Note: the PDK is modified. The flow below ran on IHP SG13G2 with a modified .lib file, in which the cells' delays, pin capacitances and power were randomly rescaled. The results are therefore not those of the original IHP SG13G2. The other PDK files (.lef, .gds, wire RC) are unchanged.

File: config.mk
export PLATFORM = ihp-sg13g2
export DESIGN_NAME = neuron_window_ctrl
export DESIGN_NICKNAME = d
export VERILOG_FILES = /design/src/rtl/neuron_window_ctrl.sv
export SDC_FILE = /design/constraint.sdc
export NUM_CORES = 2
export LEC_CHECK = 0
export BUFFER_PORTS_ARGS = -buffer_cell sg13g2_buf_2
export CAP_MARGIN = 20
export CORE_MARGIN = 20
export CORE_UTILIZATION = 34
export DETAILED_ROUTE_END_ITERATION = 8
export LIB_FILES = /design/modified/sg13g2_stdcell_typ_1p20V_25C.lib
export SYNTH_ARGS = -nofsm -noshare
export SYNTH_HDL_FRONTEND = slang
export SYNTH_SLANG_ARGS = --single-unit
File: constraint.sdc
create_clock -name clk -period 13.26 [get_ports clk]
set_input_delay 0 -clock clk [delete_from_list [all_inputs] [get_ports clk]]
set_output_delay 0 -clock clk [all_outputs]
set_load 0.01 [all_outputs]
File: src/rtl/neuron_window_ctrl.sv
// Gathers 49 serial fp32 pixels into a 7x7 window, strobes it into neuron_unit, then argmaxes the four symbols.
// Window period 49+1+LATENCY+1 cycles; pix_ready stays low from FIRE until the result handshake completes.
module neuron_window_ctrl #(
  parameter int LATENCY = 4
) (
  input  logic         clk,
  input  logic         reset,
  input  logic         pix_valid,
  output logic         pix_ready,
  input  logic         pix_sof,
  input  logic [31:0]  pix_data,
  output logic         de_out,
  output logic [223:0] line_0_out,
  output logic [223:0] line_1_out,
  output logic [223:0] line_2_out,
  output logic [223:0] line_3_out,
  output logic [223:0] line_4_out,
  output logic [223:0] line_5_out,
  output logic [223:0] line_6_out,
  input  logic [31:0]  sym_0_in,
  input  logic [31:0]  sym_1_in,
  input  logic [31:0]  sym_2_in,
  input  logic [31:0]  sym_3_in,
  output logic         res_valid,
  input  logic         res_ready,
  output logic [1:0]   res_class,
  output logic [31:0]  res_score,
  output logic [15:0]  frame_cnt
);

  typedef enum logic [1:0] {S_LOAD, S_FIRE, S_WAIT, S_OUT} state_t;

  localparam logic [7:0] WAIT_LAST = 8'(LATENCY - 1);

  state_t        state_q, state_d;
  logic [2:0]    row_q, col_q, wr_row, wr_col;
  logic [7:0]    wr_lsb, wait_q;
  logic          accept, last_pix, wait_done, handshake;
  logic [223:0]  line_q [7];
  logic [31:0]   sym [4];
  logic [1:0]    best_idx;
  logic [31:0]   best_key;

  // Maps fp32 onto an unsigned key whose order matches the float order (-0 sorts below +0).
  function automatic logic [31:0] order_key(input logic [31:0] s);
    return s[31] ? ~s : (s ^ 32'h8000_0000);
  endfunction

  assign sym[0] = sym_0_in;
  assign sym[1] = sym_1_in;
  assign sym[2] = sym_2_in;
  assign sym[3] = sym_3_in;

  // A sof pixel always lands at (0,0), whatever the running count says.
  assign wr_row    = pix_sof ? 3'd0 : row_q;
  assign wr_col    = pix_sof ? 3'd0 : col_q;
  assign wr_lsb    = {3'd6 - wr_col, 5'd0};
  assign accept    = pix_valid & pix_ready;
  assign last_pix  = accept && (wr_row == 3'd6) && (wr_col == 3'd6);
  assign wait_done = (wait_q == WAIT_LAST);
  assign handshake = res_valid & res_ready;

  always_ff @(posedge clk) begin
    if (reset) state_q <= S_LOAD;
    else       state_q <= state_d;
  end

  always_comb begin
    state_d = state_q;
    case (state_q)
      S_LOAD: if (last_pix)  state_d = S_FIRE;
      S_FIRE:                state_d = S_WAIT;
      S_WAIT: if (wait_done) state_d = S_OUT;
      S_OUT:  if (res_ready) state_d = S_LOAD;
      default:               state_d = S_LOAD;
    endcase
  end

  always_comb begin
    pix_ready = (state_q == S_LOAD) && !reset;
    de_out    = (state_q == S_FIRE) && !reset;
    res_valid = (state_q == S_OUT)  && !reset;
  end

  // Lowest index wins ties because only a strictly larger key replaces the incumbent.
  always_comb begin
    best_idx = 2'd0;
    best_key = order_key(sym[0]);
    for (int i = 1; i < 4; i++) begin
      if (order_key(sym[i]) > best_key) begin
        best_idx = 2'(i);
        best_key = order_key(sym[i]);
      end
    end
  end

  always_ff @(posedge clk) begin
    if (reset) begin
      row_q     <= 3'd0;
      col_q     <= 3'd0;
      wait_q    <= 8'd0;
      res_class <= 2'd0;
      res_score <= 32'd0;
      frame_cnt <= 16'd0;
      for (int r = 0; r < 7; r++) line_q[r] <= 224'd0;
    end else begin
      if (accept) begin
        for (int r = 0; r < 7; r++) begin
          if (wr_row == 3'(r)) line_q[r][wr_lsb +: 32] <= pix_data;
        end
        // The count is parked at zero once the window is complete, ready for the next one.
        if (last_pix) begin
          row_q <= 3'd0;
          col_q <= 3'd0;
        end else if (wr_col == 3'd6) begin
          row_q <= wr_row + 3'd1;
          col_q <= 3'd0;
        end else begin
          row_q <= wr_row;
          col_q <= wr_col + 3'd1;
        end
      end
      wait_q <= (state_q == S_WAIT && !wait_done) ? wait_q + 8'd1 : 8'd0;
      if (state_q == S_WAIT && wait_done) begin
        res_class <= best_idx;
        res_score <= sym[best_idx];
      end
      if (handshake) frame_cnt <= frame_cnt + 16'd1;
    end
  end

  assign line_0_out = line_q[0];
  assign line_1_out = line_q[1];
  assign line_2_out = line_q[2];
  assign line_3_out = line_q[3];
  assign line_4_out = line_q[4];
  assign line_5_out = line_q[5];
  assign line_6_out = line_q[6];

endmodule

File: ihp-sg13g2_excerpts/config.mk
# From ihp-sg13g2/config.mk (excerpt)
# A value set with ?= is a default, which the design's own settings replace.
export DONT_USE_CELLS += \
sg13g2_lgcp_1 \
sg13g2_sighold \
sg13g2_slgcp_1 \
sg13g2_dfrbp_2
export MIN_ROUTING_LAYER    ?= Metal2
export MAX_ROUTING_LAYER    ?= Metal5
File: ihp-sg13g2_excerpts/tech.lef
# From ihp-sg13g2/lef/sg13g2_tech.lef (excerpt)
LAYER Metal1
  TYPE ROUTING ;
  DIRECTION HORIZONTAL ;
  PITCH 0.42 ;
  WIDTH 0.16 ;
END Metal1
LAYER Metal2
  TYPE ROUTING ;
  DIRECTION VERTICAL ;
  PITCH 0.48 ;
  WIDTH 0.20 ;
END Metal2
LAYER Metal3
  TYPE ROUTING ;
  DIRECTION HORIZONTAL ;
  PITCH 0.42 ;
  WIDTH 0.20 ;
END Metal3
LAYER Metal4
  TYPE ROUTING ;
  DIRECTION VERTICAL ;
  PITCH 0.48 ;
  WIDTH 0.20 ;
END Metal4
LAYER Metal5
  TYPE ROUTING ;
  DIRECTION HORIZONTAL ;
  PITCH 0.42 ;
  WIDTH 0.20 ;
END Metal5
# From ihp-sg13g2/lef/sg13g2_stdcell.lef (excerpt)
SITE CoreSite
  CLASS CORE ;
  SIZE 0.48 BY 3.78 ;
END CoreSite
File: ihp-sg13g2_excerpts/setRC.tcl
# From ihp-sg13g2/setRC.tcl (excerpt)
# Resistance in kohm and capacitance in pF, per um of wire. Final timing uses extracted values instead.
set_layer_rc -layer Metal2 -resistance 2.53519E-03 -capacitance 1.69121E-04
set_layer_rc -layer Metal3 -resistance 1.54329E-03 -capacitance 1.82832E-04
set_layer_rc -layer Metal4 -resistance 6.31424E-04 -capacitance 1.66454E-04
set_layer_rc -layer Metal5 -resistance 6.84051E-04 -capacitance 8.57431E-05
set_wire_rc -signal -resistance 2.07259E-03 -capacitance 1.73072E-04
set_wire_rc -clock -resistance 2.48603E-03 -capacitance 1.44812E-04
File: ihp-sg13g2_excerpts/modified/cells.lib
/* modified .lib: these are not the original PDK's values */
/* An excerpt, not the whole library; the values are the modified ones that the flow read. Cells:
   for some kinds of gate, the type with the most total area after synthesis. Some cells of the
   worst setup path after layout are included. Delay tables are given for some arcs of that path,
   cut to the rows and columns near its slews and loads. Where several tables fit an arc's edges,
   the slowest sets its delay; tables that set no delay on this path are left out. Further tables
   are examples, with their first few index points only. Everything else is left out. */
/* /design/modified/sg13g2_stdcell_typ_1p20V_25C.lib (modified) */
library (sg13g2_stdcell_typ_1p20V_25C) {
  delay_model : table_lookup;
  capacitive_load_unit (1,pf);
  leakage_power_unit : "1pW";
  time_unit : "1ns";
  voltage_unit : "1V";
  nom_voltage : 1.2;
  power_lut_template (POWER_7x7ds1) {
    variable_1 : input_transition_time;
    variable_2 : total_output_net_capacitance;
  }
  lu_table_template (TIMING_DELAY_7x7ds1) {
    variable_1 : input_net_transition;
    variable_2 : total_output_net_capacitance;
  }
  power_lut_template (passive_POWER_7x1ds1) {
    variable_1 : input_transition_time;
  }
  cell (sg13g2_a21o_2) {
    area : 14.5152;
    pin (X) {
      direction : "output";
      function : "((A1*A2)+B1)";
      max_capacitance : 0.6;
      timing () {
        related_pin : "B1";
        timing_sense : positive_unate;
        timing_type : combinational;
        when : "(A1 * !A2)";
        cell_rise (TIMING_DELAY_7x7ds1) {
          index_1 ("0.3294, 0.6408");
          index_2 ("0.001, 0.0468");
          values ( \
            "0.163491, 0.252714", \
            "0.212313, 0.315176" \
          );
        }
      }
    }
    pin (A1) {
      direction : "input";
      capacitance : 0.00240595;
      rise_capacitance : 0.00237765;
      fall_capacitance : 0.00243425;
    }
    pin (A2) {
      direction : "input";
      capacitance : 0.00240068;
      rise_capacitance : 0.00242314;
      fall_capacitance : 0.00237821;
    }
    pin (B1) {
      direction : "input";
      capacitance : 0.00228128;
      rise_capacitance : 0.00232007;
      fall_capacitance : 0.00224249;
    }
  }
  cell (sg13g2_a21oi_1) {
    area : 9.072;
    cell_leakage_power : 83.5682;
    pin (Y) {
      direction : "output";
      function : "!((A1*A2)+B1)";
      max_capacitance : 0.3;
    }
    pin (A1) {
      direction : "input";
      capacitance : 0.00250155;
      rise_capacitance : 0.00247831;
      fall_capacitance : 0.00252479;
    }
    pin (A2) {
      direction : "input";
      capacitance : 0.00253108;
      rise_capacitance : 0.00256953;
      fall_capacitance : 0.00249262;
    }
    pin (B1) {
      direction : "input";
      capacitance : 0.00238898;
      rise_capacitance : 0.0024475;
      fall_capacitance : 0.00233047;
    }
  }
  cell (sg13g2_a22oi_1) {
    area : 10.8486;
    pin (Y) {
      direction : "output";
      function : "!((A1*A2)+(B1*B2))";
      max_capacitance : 0.3;
      timing () {
        related_pin : "B1";
        timing_sense : negative_unate;
        timing_type : combinational;
        when : "(A1 * !A2)";
        cell_rise (TIMING_DELAY_7x7ds1) {
          index_1 ("0.0186, 0.0966, 0.174");
          index_2 ("0.001, 0.0234");
          values ( \
            "0.0621433, 0.206321", \
            "0.095477, 0.245497", \
            "0.118214, 0.283001" \
          );
        }
      }
    }
    pin (A1) {
      direction : "input";
      capacitance : 0.002576;
      rise_capacitance : 0.00255687;
      fall_capacitance : 0.00259512;
    }
    pin (A2) {
      direction : "input";
      capacitance : 0.00256942;
      rise_capacitance : 0.00261206;
      fall_capacitance : 0.00252679;
    }
    pin (B1) {
      direction : "input";
      capacitance : 0.00252143;
      rise_capacitance : 0.00263529;
      fall_capacitance : 0.00240758;
    }
    pin (B2) {
      direction : "input";
      capacitance : 0.00250277;
      rise_capacitance : 0.0025554;
      fall_capacitance : 0.00245016;
    }
  }
  cell (sg13g2_and2_1) {
    area : 9.072;
    cell_leakage_power : 85.3182;
    pin (X) {
      direction : "output";
      function : "(A*B)";
      max_capacitance : 0.3;
      timing () {
        related_pin : "B";
        timing_sense : positive_unate;
        timing_type : combinational;
        cell_rise (TIMING_DELAY_7x7ds1) {
          index_1 ("0.0186, 0.0966");
          index_2 ("0.0234, 0.039");
          values ( \
            "0.224928, 0.295108", \
            "0.275977, 0.346247" \
          );
        }
      }
    }
    pin (A) {
      direction : "input";
      capacitance : 0.00193235;
      rise_capacitance : 0.00193372;
      fall_capacitance : 0.00193096;
    }
    pin (B) {
      direction : "input";
      capacitance : 0.00192745;
      rise_capacitance : 0.00196802;
      fall_capacitance : 0.00188688;
    }
  }
  cell (sg13g2_buf_1) {
    area : 7.2576;
    cell_leakage_power : 115.833;
    pin (X) {
      direction : "output";
      function : "A";
      max_capacitance : 0.3;
    }
    pin (A) {
      direction : "input";
      capacitance : 0.00181071;
      rise_capacitance : 0.00183418;
      fall_capacitance : 0.00178724;
    }
  }
  cell (sg13g2_dfrbpq_1) {
    area : 48.9888;
    cell_leakage_power : 321.625;
    pin (Q) {
      direction : "output";
      function : "IQ";
      max_capacitance : 0.3;
      timing () {
        related_pin : "CLK";
        timing_sense : non_unate;
        timing_type : rising_edge;
        cell_rise (TIMING_DELAY_7x7ds1) {
          index_1 ("0.0186, 0.0966");
          index_2 ("0.001, 0.0234, 0.039");
          values ( \
            "0.254789, 0.361136, 0.431741", \
            "0.316029, 0.423314, 0.494108" \
          );
        }
      }
    }
    pin (CLK) {
      direction : "input";
      capacitance : 0.00229883;
      rise_capacitance : 0.00246456;
      fall_capacitance : 0.00210549;
      internal_power () {
        rise_power (passive_POWER_7x1ds1) {
          index_1 ("0.0186, 0.0966");
          values ( \
            "0.0113782, 0.0109803" \
          );
        }
      }
    }
    pin (D) {
      direction : "input";
      capacitance : 0.00117828;
      rise_capacitance : 0.00116991;
      fall_capacitance : 0.00118667;
    }
    pin (RESET_B) {
      direction : "input";
      capacitance : 0.00422193;
      rise_capacitance : 0.00423017;
      fall_capacitance : 0.00421506;
    }
    ff (IQ,IQN) {
      clear : "RESET_B'";
      clocked_on : "CLK";
      next_state : "D";
    }
  }
  cell (sg13g2_dlygate4sd3_1) {
    area : 16.3296;
    pin (X) {
      direction : "output";
      function : "A";
      max_capacitance : 0.3;
      timing () {
        related_pin : "A";
        timing_sense : positive_unate;
        timing_type : combinational;
        cell_fall (TIMING_DELAY_7x7ds1) {
          index_1 ("0.0966, 0.174");
          index_2 ("0.001, 0.0234, 0.039");
          values ( \
            "0.530739, 0.633828, 0.685252", \
            "0.578448, 0.68162, 0.733812" \
          );
        }
      }
    }
    pin (A) {
      direction : "input";
      capacitance : 0.0012014;
      rise_capacitance : 0.00118653;
      fall_capacitance : 0.00121628;
    }
  }
  cell (sg13g2_inv_1) {
    area : 5.4432;
    cell_leakage_power : 30.8716;
    pin (Y) {
      direction : "output";
      function : "!(A)";
      max_capacitance : 0.3;
      timing () {
        related_pin : "A";
        timing_sense : negative_unate;
        timing_type : combinational;
        cell_rise (TIMING_DELAY_7x7ds1) {
          index_1 ("0.0186, 0.0966");
          index_2 ("0.001, 0.0234, 0.039");
          values ( \
            "0.0277623, 0.114611, 0.172985", \
            "0.0537751, 0.171962, 0.232662" \
          );
        }
      }
    }
    pin (A) {
      direction : "input";
      capacitance : 0.00306817;
      rise_capacitance : 0.00312354;
      fall_capacitance : 0.00301281;
    }
  }
  cell (sg13g2_mux2_1) {
    area : 18.144;
    cell_leakage_power : 199.535;
    pin (X) {
      direction : "output";
      function : "(!S*A0)+(S*A1)";
      max_capacitance : 0.3;
      timing () {
        related_pin : "A0";
        timing_sense : positive_unate;
        timing_type : combinational;
        cell_rise (TIMING_DELAY_7x7ds1) {
          index_1 ("0.0186, 0.0966, 0.174");
          index_2 ("0.001, 0.0234, 0.039");
          values ( \
            "0.110423, 0.209128, 0.27117", \
            "0.16006, 0.25923, 0.321407", \
            "0.193837, 0.294255, 0.356633" \
          );
        }
      }
    }
    pin (A0) {
      direction : "input";
      capacitance : 0.00247469;
      rise_capacitance : 0.00251248;
      fall_capacitance : 0.00243689;
    }
    pin (A1) {
      direction : "input";
      capacitance : 0.0025673;
      rise_capacitance : 0.00260494;
      fall_capacitance : 0.00252966;
    }
    pin (S) {
      direction : "input";
      capacitance : 0.00449478;
      rise_capacitance : 0.00453597;
      fall_capacitance : 0.00445359;
    }
  }
  cell (sg13g2_nand2_1) {
    area : 7.2576;
    cell_leakage_power : 79.6207;
    pin (Y) {
      direction : "output";
      function : "!(A*B)";
      max_capacitance : 0.3;
      timing () {
        related_pin : "A";
        timing_sense : negative_unate;
        timing_type : combinational;
        cell_rise (TIMING_DELAY_7x7ds1) {
          index_1 ("0.0186, 0.0966, 0.174");
          index_2 ("0.001, 0.0234, 0.039");
          values ( \
            "0.0295334, 0.112918, 0.169125", \
            "0.0568173, 0.168367, 0.226578", \
            "0.0704331, 0.2123, 0.277464" \
          );
        }
      }
      internal_power () {
        related_pin : "B";
        rise_power (POWER_7x7ds1) {
          index_1 ("0.0186, 0.0966, 0.174");
          index_2 ("0.001, 0.0234, 0.039");
          values ( \
            "0.00230178, 0.00247588, 0.00244675", \
            "0.00212177, 0.00231524, 0.00232138", \
            "0.00225905, 0.00224248, 0.00228626" \
          );
        }
      }
    }
    pin (A) {
      direction : "input";
      capacitance : 0.00323224;
      rise_capacitance : 0.00327896;
      fall_capacitance : 0.00318553;
    }
    pin (B) {
      direction : "input";
      capacitance : 0.00333549;
      rise_capacitance : 0.00346755;
      fall_capacitance : 0.00320342;
    }
  }
  cell (sg13g2_nor2_1) {
    area : 7.2576;
    cell_leakage_power : 50.5833;
    pin (Y) {
      direction : "output";
      function : "!(A+B)";
      max_capacitance : 0.3;
    }
    pin (A) {
      direction : "input";
      capacitance : 0.00264539;
      rise_capacitance : 0.0026206;
      fall_capacitance : 0.00267019;
    }
    pin (B) {
      direction : "input";
      capacitance : 0.00253958;
      rise_capacitance : 0.00260371;
      fall_capacitance : 0.00247545;
    }
  }
  cell (sg13g2_nor3_1) {
    area : 9.072;
    pin (Y) {
      direction : "output";
      function : "!(A+B+C)";
      max_capacitance : 0.3;
      timing () {
        related_pin : "C";
        timing_sense : negative_unate;
        timing_type : combinational;
        cell_rise (TIMING_DELAY_7x7ds1) {
          index_1 ("0.0186, 0.0966");
          index_2 ("0.001, 0.0234");
          values ( \
            "0.0912502, 0.424799", \
            "0.13268, 0.473631" \
          );
        }
      }
    }
    pin (A) {
      direction : "input";
      capacitance : 0.00261955;
      rise_capacitance : 0.00258401;
      fall_capacitance : 0.00265508;
    }
    pin (B) {
      direction : "input";
      capacitance : 0.00262937;
      rise_capacitance : 0.00262101;
      fall_capacitance : 0.00263774;
    }
    pin (C) {
      direction : "input";
      capacitance : 0.00252192;
      rise_capacitance : 0.00258928;
      fall_capacitance : 0.00245457;
    }
  }
  cell (sg13g2_o21ai_1) {
    area : 9.072;
    cell_leakage_power : 94.98;
    pin (Y) {
      direction : "output";
      function : "!((A1+A2)*B1)";
      max_capacitance : 0.3;
      timing () {
        related_pin : "A2";
        timing_sense : negative_unate;
        timing_type : combinational;
        cell_fall (TIMING_DELAY_7x7ds1) {
          index_1 ("0.0966, 0.174, 0.3294, 0.6408");
          index_2 ("0.001, 0.0234");
          values ( \
            "0.108864, 0.293609", \
            "0.130972, 0.343914", \
            "0.157125, 0.424924", \
            "0.184275, 0.54711" \
          );
        }
      }
      internal_power () {
        related_pin : "B1";
        rise_power (POWER_7x7ds1) {
          index_1 ("0.0186, 0.0966, 0.174");
          index_2 ("0.001, 0.0234");
          values ( \
            "0.0021922, 0.00285698", \
            "0.00199367, 0.00255146", \
            "0.00218561, 0.00236421" \
          );
        }
      }
    }
    pin (A1) {
      direction : "input";
      capacitance : 0.00384357;
      rise_capacitance : 0.00394917;
      fall_capacitance : 0.00373797;
    }
    pin (A2) {
      direction : "input";
      capacitance : 0.00380828;
      rise_capacitance : 0.0040214;
      fall_capacitance : 0.00359517;
    }
    pin (B1) {
      direction : "input";
      capacitance : 0.00365898;
      rise_capacitance : 0.00376157;
      fall_capacitance : 0.00355639;
    }
  }
  cell (sg13g2_or2_1) {
    area : 9.072;
    cell_leakage_power : 66.6391;
    pin (X) {
      direction : "output";
      function : "(A+B)";
      max_capacitance : 0.3;
    }
    pin (A) {
      direction : "input";
      capacitance : 0.00214781;
      rise_capacitance : 0.00213959;
      fall_capacitance : 0.00215603;
    }
    pin (B) {
      direction : "input";
      capacitance : 0.00199849;
      rise_capacitance : 0.0020436;
      fall_capacitance : 0.00195338;
    }
  }
  cell (sg13g2_or3_1) {
    area : 12.7008;
    pin (X) {
      direction : "output";
      function : "(A+B+C)";
      max_capacitance : 0.3;
      timing () {
        related_pin : "A";
        timing_sense : positive_unate;
        timing_type : combinational;
        cell_fall (TIMING_DELAY_7x7ds1) {
          index_1 ("0.0186, 0.0966, 0.174, 0.3294");
          index_2 ("0.001, 0.0234, 0.039");
          values ( \
            "0.245985, 0.384632, 0.454697", \
            "0.29595, 0.434883, 0.505609", \
            "0.33083, 0.471952, 0.542749", \
            "0.382251, 0.529337, 0.600985" \
          );
        }
      }
    }
    pin (A) {
      direction : "input";
      capacitance : 0.00225698;
      rise_capacitance : 0.00226618;
      fall_capacitance : 0.00224778;
    }
    pin (B) {
      direction : "input";
      capacitance : 0.00219904;
      rise_capacitance : 0.00223101;
      fall_capacitance : 0.00216707;
    }
    pin (C) {
      direction : "input";
      capacitance : 0.00209068;
      rise_capacitance : 0.00217447;
      fall_capacitance : 0.0020069;
    }
  }
  cell (sg13g2_tiehi) {
    area : 7.2576;
    cell_leakage_power : 31.3557;
    pin (L_HI) {
      direction : "output";
      function : "1";
    }
  }
  cell (sg13g2_xnor2_1) {
    area : 14.5152;
    cell_leakage_power : 181.133;
    pin (Y) {
      direction : "output";
      function : "!(A^B)";
      max_capacitance : 0.3;
      timing () {
        related_pin : "A";
        timing_sense : non_unate;
        timing_type : combinational;
        cell_rise (TIMING_DELAY_7x7ds1) {
          index_1 ("0.0186, 0.0966, 0.174");
          index_2 ("0.001, 0.0234");
          values ( \
            "0.0679951, 0.233019", \
            "0.102422, 0.273229", \
            "0.123809, 0.307959" \
          );
        }
      }
    }
    pin (A) {
      direction : "input";
      capacitance : 0.00528448;
      rise_capacitance : 0.00531568;
      fall_capacitance : 0.00525328;
    }
    pin (B) {
      direction : "input";
      capacitance : 0.00478301;
      rise_capacitance : 0.00480303;
      fall_capacitance : 0.00476299;
    }
  }
}
The following results are with the modified .lib, not the original.
# --- The excerpt's cells in the synthesized netlist ---
synth_cells_by_type:
  columns: ["cell_type", "n", "area_um2"]
  rows:
  - ["dfrbpq_1", 1634, 80047.7]
  - ["o21ai_1", 1630, 14787.4]
  - ["nand2_1", 1688, 12250.8]
  - ["buf_1", 944, 6851.2]
  - ["mux2_1", 116, 2104.7]
  - ["nor2_1", 232, 1683.8]
  - ["xnor2_1", 115, 1669.2]
  - ["a21oi_1", 152, 1378.9]
  - ["a22oi_1", 75, 813.6]
  - ["inv_1", 94, 511.7]
  - ["nor3_1", 53, 480.8]
  - ["and2_1", 31, 281.2]
  - ["or2_1", 23, 208.7]
  - ["or3_1", 7, 88.9]
  - ["a21o_2", 1, 14.5]
  - ["tiehi", 1, 7.3]
  - ["types not in the excerpt (26)", 1332, 14161.4]
  - ["total", 8128, 137341.8]

# --- Slew, load and delay along the final worst setup path ---
# With extracted wires. A load is pins plus wire; the timer also models wire resistance, so a delay can differ from the table's value at that load.
layout_launch:
  path_type: "in2reg"
  input_arrival_ns: 0.0000
layout_path_arcs:
  columns: ["cell_type", "arc", "edge_in_out", "input_wire_delay_ns", "in_slew_ns", "fanout", "load_cap_pF", "arc_delay_ns", "t_out_ns"]
  rows:
  - ["buf_2", "A -> X", "rise -> rise", 0.0000, 0.0001, 7, 0.0476, 0.1546, 0.1547]
  - ["buf_1", "A -> X", "rise -> rise", 0.0006, 0.1366, 8, 0.0386, 0.2675, 0.4228]
  - ["buf_1", "A -> X", "rise -> rise", 0.0004, 0.2147, 8, 0.0457, 0.3176, 0.7408]
  - ["buf_1", "A -> X", "rise -> rise", 0.0022, 0.2531, 8, 0.0467, 0.3320, 1.0751]
  - ["buf_1", "A -> X", "rise -> rise", 0.0008, 0.2580, 7, 0.0407, 0.3116, 1.3874]
  - ["nor2_1", "A -> Y", "rise -> fall", 0.0001, 0.2264, 2, 0.0072, 0.1694, 1.5569]
  - ["a22oi_1", "B1 -> Y", "fall -> rise", 0.0000, 0.1126, 1, 0.0048, 0.1258, 1.6828]
  - ["o21ai_1", "A2 -> Y", "rise -> fall", 0.0000, 0.0989, 1, 0.0093, 0.1782, 1.8610]
  - ["a221oi_1", "A2 -> Y", "fall -> rise", 0.0001, 0.1333, 1, 0.0090, 0.2515, 2.1126]
  - ["o21ai_1", "A2 -> Y", "rise -> fall", 0.0001, 0.1964, 2, 0.0126, 0.2495, 2.3622]
  - ["nor4_1", "A -> Y", "fall -> rise", 0.0002, 0.1775, 3, 0.0115, 0.4727, 2.8351]
  - ["buf_1", "A -> X", "rise -> rise", 0.0001, 0.4316, 7, 0.0285, 0.3063, 3.1415]
  - ["[... 13 more ...]", null, null, null, null, null, null, null, null]
  - ["nor2_1", "A -> Y", "rise -> fall", 0.0002, 0.1830, 1, 0.0040, 0.1329, 7.3999]
  - ["nor3_1", "C -> Y", "fall -> rise", 0.0000, 0.0864, 2, 0.0108, 0.2766, 7.6766]
  - ["a22oi_1", "A2 -> Y", "rise -> fall", 0.0002, 0.2863, 1, 0.0051, 0.1574, 7.8342]
  - ["or3_1", "A -> X", "fall -> fall", 0.0001, 0.1083, 1, 0.0066, 0.3362, 8.1704]
  - ["nor4_2", "B -> Y", "fall -> rise", 0.0001, 0.0887, 8, 0.0342, 0.5465, 8.7170]
  - ["a21o_2", "B1 -> X", "rise -> rise", 0.0004, 0.5590, 2, 0.0099, 0.2187, 8.9360]
  - ["and2_1", "B -> X", "rise -> rise", 0.0001, 0.0600, 8, 0.0342, 0.3000, 9.2362]
  - ["buf_1", "A -> X", "rise -> rise", 0.0004, 0.2363, 6, 0.0219, 0.2361, 9.4727]
  - ["buf_1", "A -> X", "rise -> rise", 0.0001, 0.1300, 7, 0.0310, 0.2368, 9.7096]
  - ["buf_1", "A -> X", "rise -> rise", 0.0006, 0.1746, 8, 0.0315, 0.2552, 9.9654]
  - ["a221oi_1", "B2 -> Y", "rise -> fall", 0.0007, 0.1779, 1, 0.0057, 0.1365, 10.1027]
  - ["dlygate4sd3_1", "A -> X", "fall -> fall", 0.0001, 0.1115, 1, 0.0036, 0.5521, 10.6548]
layout_capture:
  t_arrival_ns: 10.6549
  t_required_ns: 13.6521
  setup_slack_ns: 2.9972

The following results are with the modified .lib, not the original.
==> flow_metrics.py <==
metrics = {
    "worst_setup_path": {
        "cp_slowest_cell": "nor4_2",
        "worstPathRequired_ns": 13.65,
        "cpPeakStageDelay_ns": 0.55,
        "path_class": "in2reg",
        "ff2ff_setup_slack_ns": 7.16,
        "path_max_fanout": 8,
        "cp_common_cell": "buf_1",
        "startpoint_type": "input pin",
        "r2r_start": "state_q[0]",
        "worst_ep_arrival_time_ns": 10.65,
        "r2r_end": "line_q[5][1]",
        "endpoint_kind": "flop",
        "rr_worst_depth": 13,
    },
    "place": {
        "gp_congestion": 0.6138,
        "dp_hpwl_um": 424700,
        "numPortBuffers": 1785,
        "placed_area_mm2": 0.1649,
    },
    "timing": {
        "fin_tns_setup_ns": 0,
        "fin_crit_ns": 10.26,
        "finalHoldViolCount": 0,
        "setup_violations": 0,
        "fanout_violations": 4,
        "slew_violations": 0,
        "hold-worst-slack_ns": 0.1945,
        "slew_headroom_pct": 32.36,
        "finClkSkew_ns": 0.05677,
        "worst_slew_pin_slew_ns": 1.696,
        "period_share_pct": 77.40,
        "max_freq_mhz": 97.44,
        "rsz0062_at_grt": "no",
    },
    "synth": {
        "synth_top_area_cell": "dfrbpq_1",
        "yosysUniqueCellTypes": 42,
        "synth_top_area_share_pct": 58.28,
        "synth_warnings": 1,
        "postSynthAreaPerCell_um2": 16.90,
        "synth_compound_area_share_pct": 13.57,
        "synth_area_mm2": 0.1373,
        "ys_ff_latch": 1634,
        "synthCells": 8128,
        "synth-simple-area-share_pct": 18.20,
        "synth.area.mux_share_pct": 1.588,
        "synth_xor_area_share_pct": 2.167,
        "synth_comb_area_leader": "simple AND/OR/NAND/NOR gates",
        "ys_seq_area_share_pct": 58.28,
        "synth.area.top_cells": "dfrbpq_1 58%, o21ai_1 11%, nand2_1 8.9%, nand3_1 5.5%, buf_1 5.0%",
    },
    "min_path": {
        "whs_path_depth": 3,
        "min_path_type": "in2reg",
        "holdPathEnd": "line_q[2][33]",
        "hold_path_startpoint": "pix_data[1]",
    },
    "clocking": {
        "clkLatencyLatePin_ns": 0.63,
        "post_cts_resize_count": 0,
        "cts_root_buf": "buf_16",
        "cts_buffers": 255,
        "clk_path_buf_depth": 4,
        "htree_levels": 5,
        "cts.sinks": 1634,
        "tritoncts": "done",
        "path_clk_slew_ns": 0.03,
    },
    "global_routing": {
        "grt_usage_pct": 13.82,
        "gr-total-overflow": 0,
        "grt_first_pass_wirelength_um": 681500,
        "grt_antenna_before_repair": 9,
        "grt_max_degree": 17,
        "grt_pass1_vias": 69450,
    },
    "floorplan": {
        "core_area_mm2": 0.4009,
        "die_h_um": 675.6,
        "start_util_pct": 34.26,
        "rows": 167,
        "die_area_mm2": 0.4564,
        "tapCellCount": 0,
        "die_w_um": 675.6,
        "ios": 1786,
    },
    "final_layout": {
        "final_core_util_pct": 44.56,
        "layout-drive-gt1-share_pct": 17.44,
        "layout_commonest_cell": "buf_2",
        "nets": 12080,
        "area_delta_synth_final_pct": 30.05,
        "final_cell_area_mm2": 0.1786,
        "most-common-layout-cells": "1788 x buf_2, 1688 x nand2_1, 1634 x dfrbpq_1, 1634 x tiehi, 1630 x o21ai_1",
    },
    "routing": {
        "wl_um": 517700,
        "drtIter0Drc": 6423,
        "wl_per_cell_um": 43.33,
        "final_antenna_net_count": 0,
        "drc": 0,
        "via_per_inst": 6.178,
        "first_pass_iters": 5,
        "vias": 73810,
    },
    "pwr": {
        "p_leak_uw": 8.731,
        "peakVddDrop_mv": 5.897,
        "power_density_mw_per_mm2": 73.78,
    },
    "run_status": {
        "violations": "max-fanout violations",
        "outcome": "complete, but fails checks",
    },
    "job": {
        "max_cap_violations": 0,
    },
}
through the flow:
step	worst slack (ns)	total power [µW]	instances
2_1_floorplan	7.377	7432	9761
3_3_place_gp	3.468	7640	11580
3_5_place_dp	3.220	7649	11580
4_1_cts	3.465	13130	11930
5_1_grt	2.385	13390	11930
6_report	2.997	13180	11950
per-layer routing:
layer | GRT usage (%) | wire length [µm]
Metal2 | 32.21 | 246900
Metal3 | 23.26 | 239900
Metal4 | 0.5622 | 29560
Metal5 | 0.04342 | 1292
logic make-up (layout without fill, tap and decap cells):
group / count (synthesis) / in the layout
AO/OA/AOI/OAI: 1974 / 1974
flip-flops: 1634 / 1634
buffers and inverters: 1101 / 3272
multiplexers: 118 / 118
AND/OR/NAND/NOR: 3095 / 3095
XOR/XNOR: 205 / 205
other: 1 / 1649
worst max-delay path: cells and delay by family:
family                 cells  cell delay, ns
AOI/OAI and AO/OA          7            1.33
buffers and inverters     16            4.61
muxes                      1            0.31
and+or+nand+nor           13            4.42
report_power, final:
part | switching (µW) | total [µW] | internal [µW]
logic | 489 | 730 | 240
clock network | 1400 | 5560 | 4150
registers | 6.77 | 6880 | 6880
what timing repair did:
item                                    4_1_cts  5_1_grt
setup buffers                                 0        0
endpoints found under the setup margin        0        0
endpoints found under the hold margin       111        0
hold buffers                                 82        0
cell usage after synthesis, drive strengths merged:
cell and number:
mux2 116, nor3 55, dfrbpq 1634, a221oi 90
nand4 26, a21o 25, xnor2 115, inv 95
mux4 2, tiehi 1, a22oi 75, or4 8
buf 1006, and2 31, nor4 41, and3 10
or2 23, nand3b 5, nand2b 66, nor2b 55
or3 8, and4 7, xor2 90, a21oi 154
nor2 234, nand3 837, o21ai 1630, nand2 1689
state kept, by name, summed over array words and instances, names as in the netlist:
| register | flops |
|---|---|
| state_q | 2 |
| row_q | 3 |
| wait_q | 8 |
| line_q | 1568 |
| col_q | 3 |
| res_class | 2 |
| res_score | 32 |
| frame_cnt | 16 |
cell type report:
cell class,instances,area (µm²)
Antenna cell,15,81.65
Clock buffer,270,12230
Clock inverter,3,29.03
Fill cell,23850,222300
Inverter,95,518.9
Multi-Input combinational cell,5392,48790
Sequential cell,1634,80050
Tie cell,1634,11860
Timing Repair Buffer,2904,25060
worst max path at each step:
stage | from | endpoint | slack (ns)
floorplan | sym_0_in[31] | res_score[9] | 7.38
global placement | sym_0_in[31] | res_score[1] | 3.47
detailed placement | sym_0_in[31] | res_score[7] | 3.22
CTS | sym_0_in[31] | res_score[7] | 3.46
global route | sym_0_in[31] | res_score[3] | 2.38
finish | sym_0_in[31] | res_score[6] | 3.00
Power figures use the tool's default switching activity.
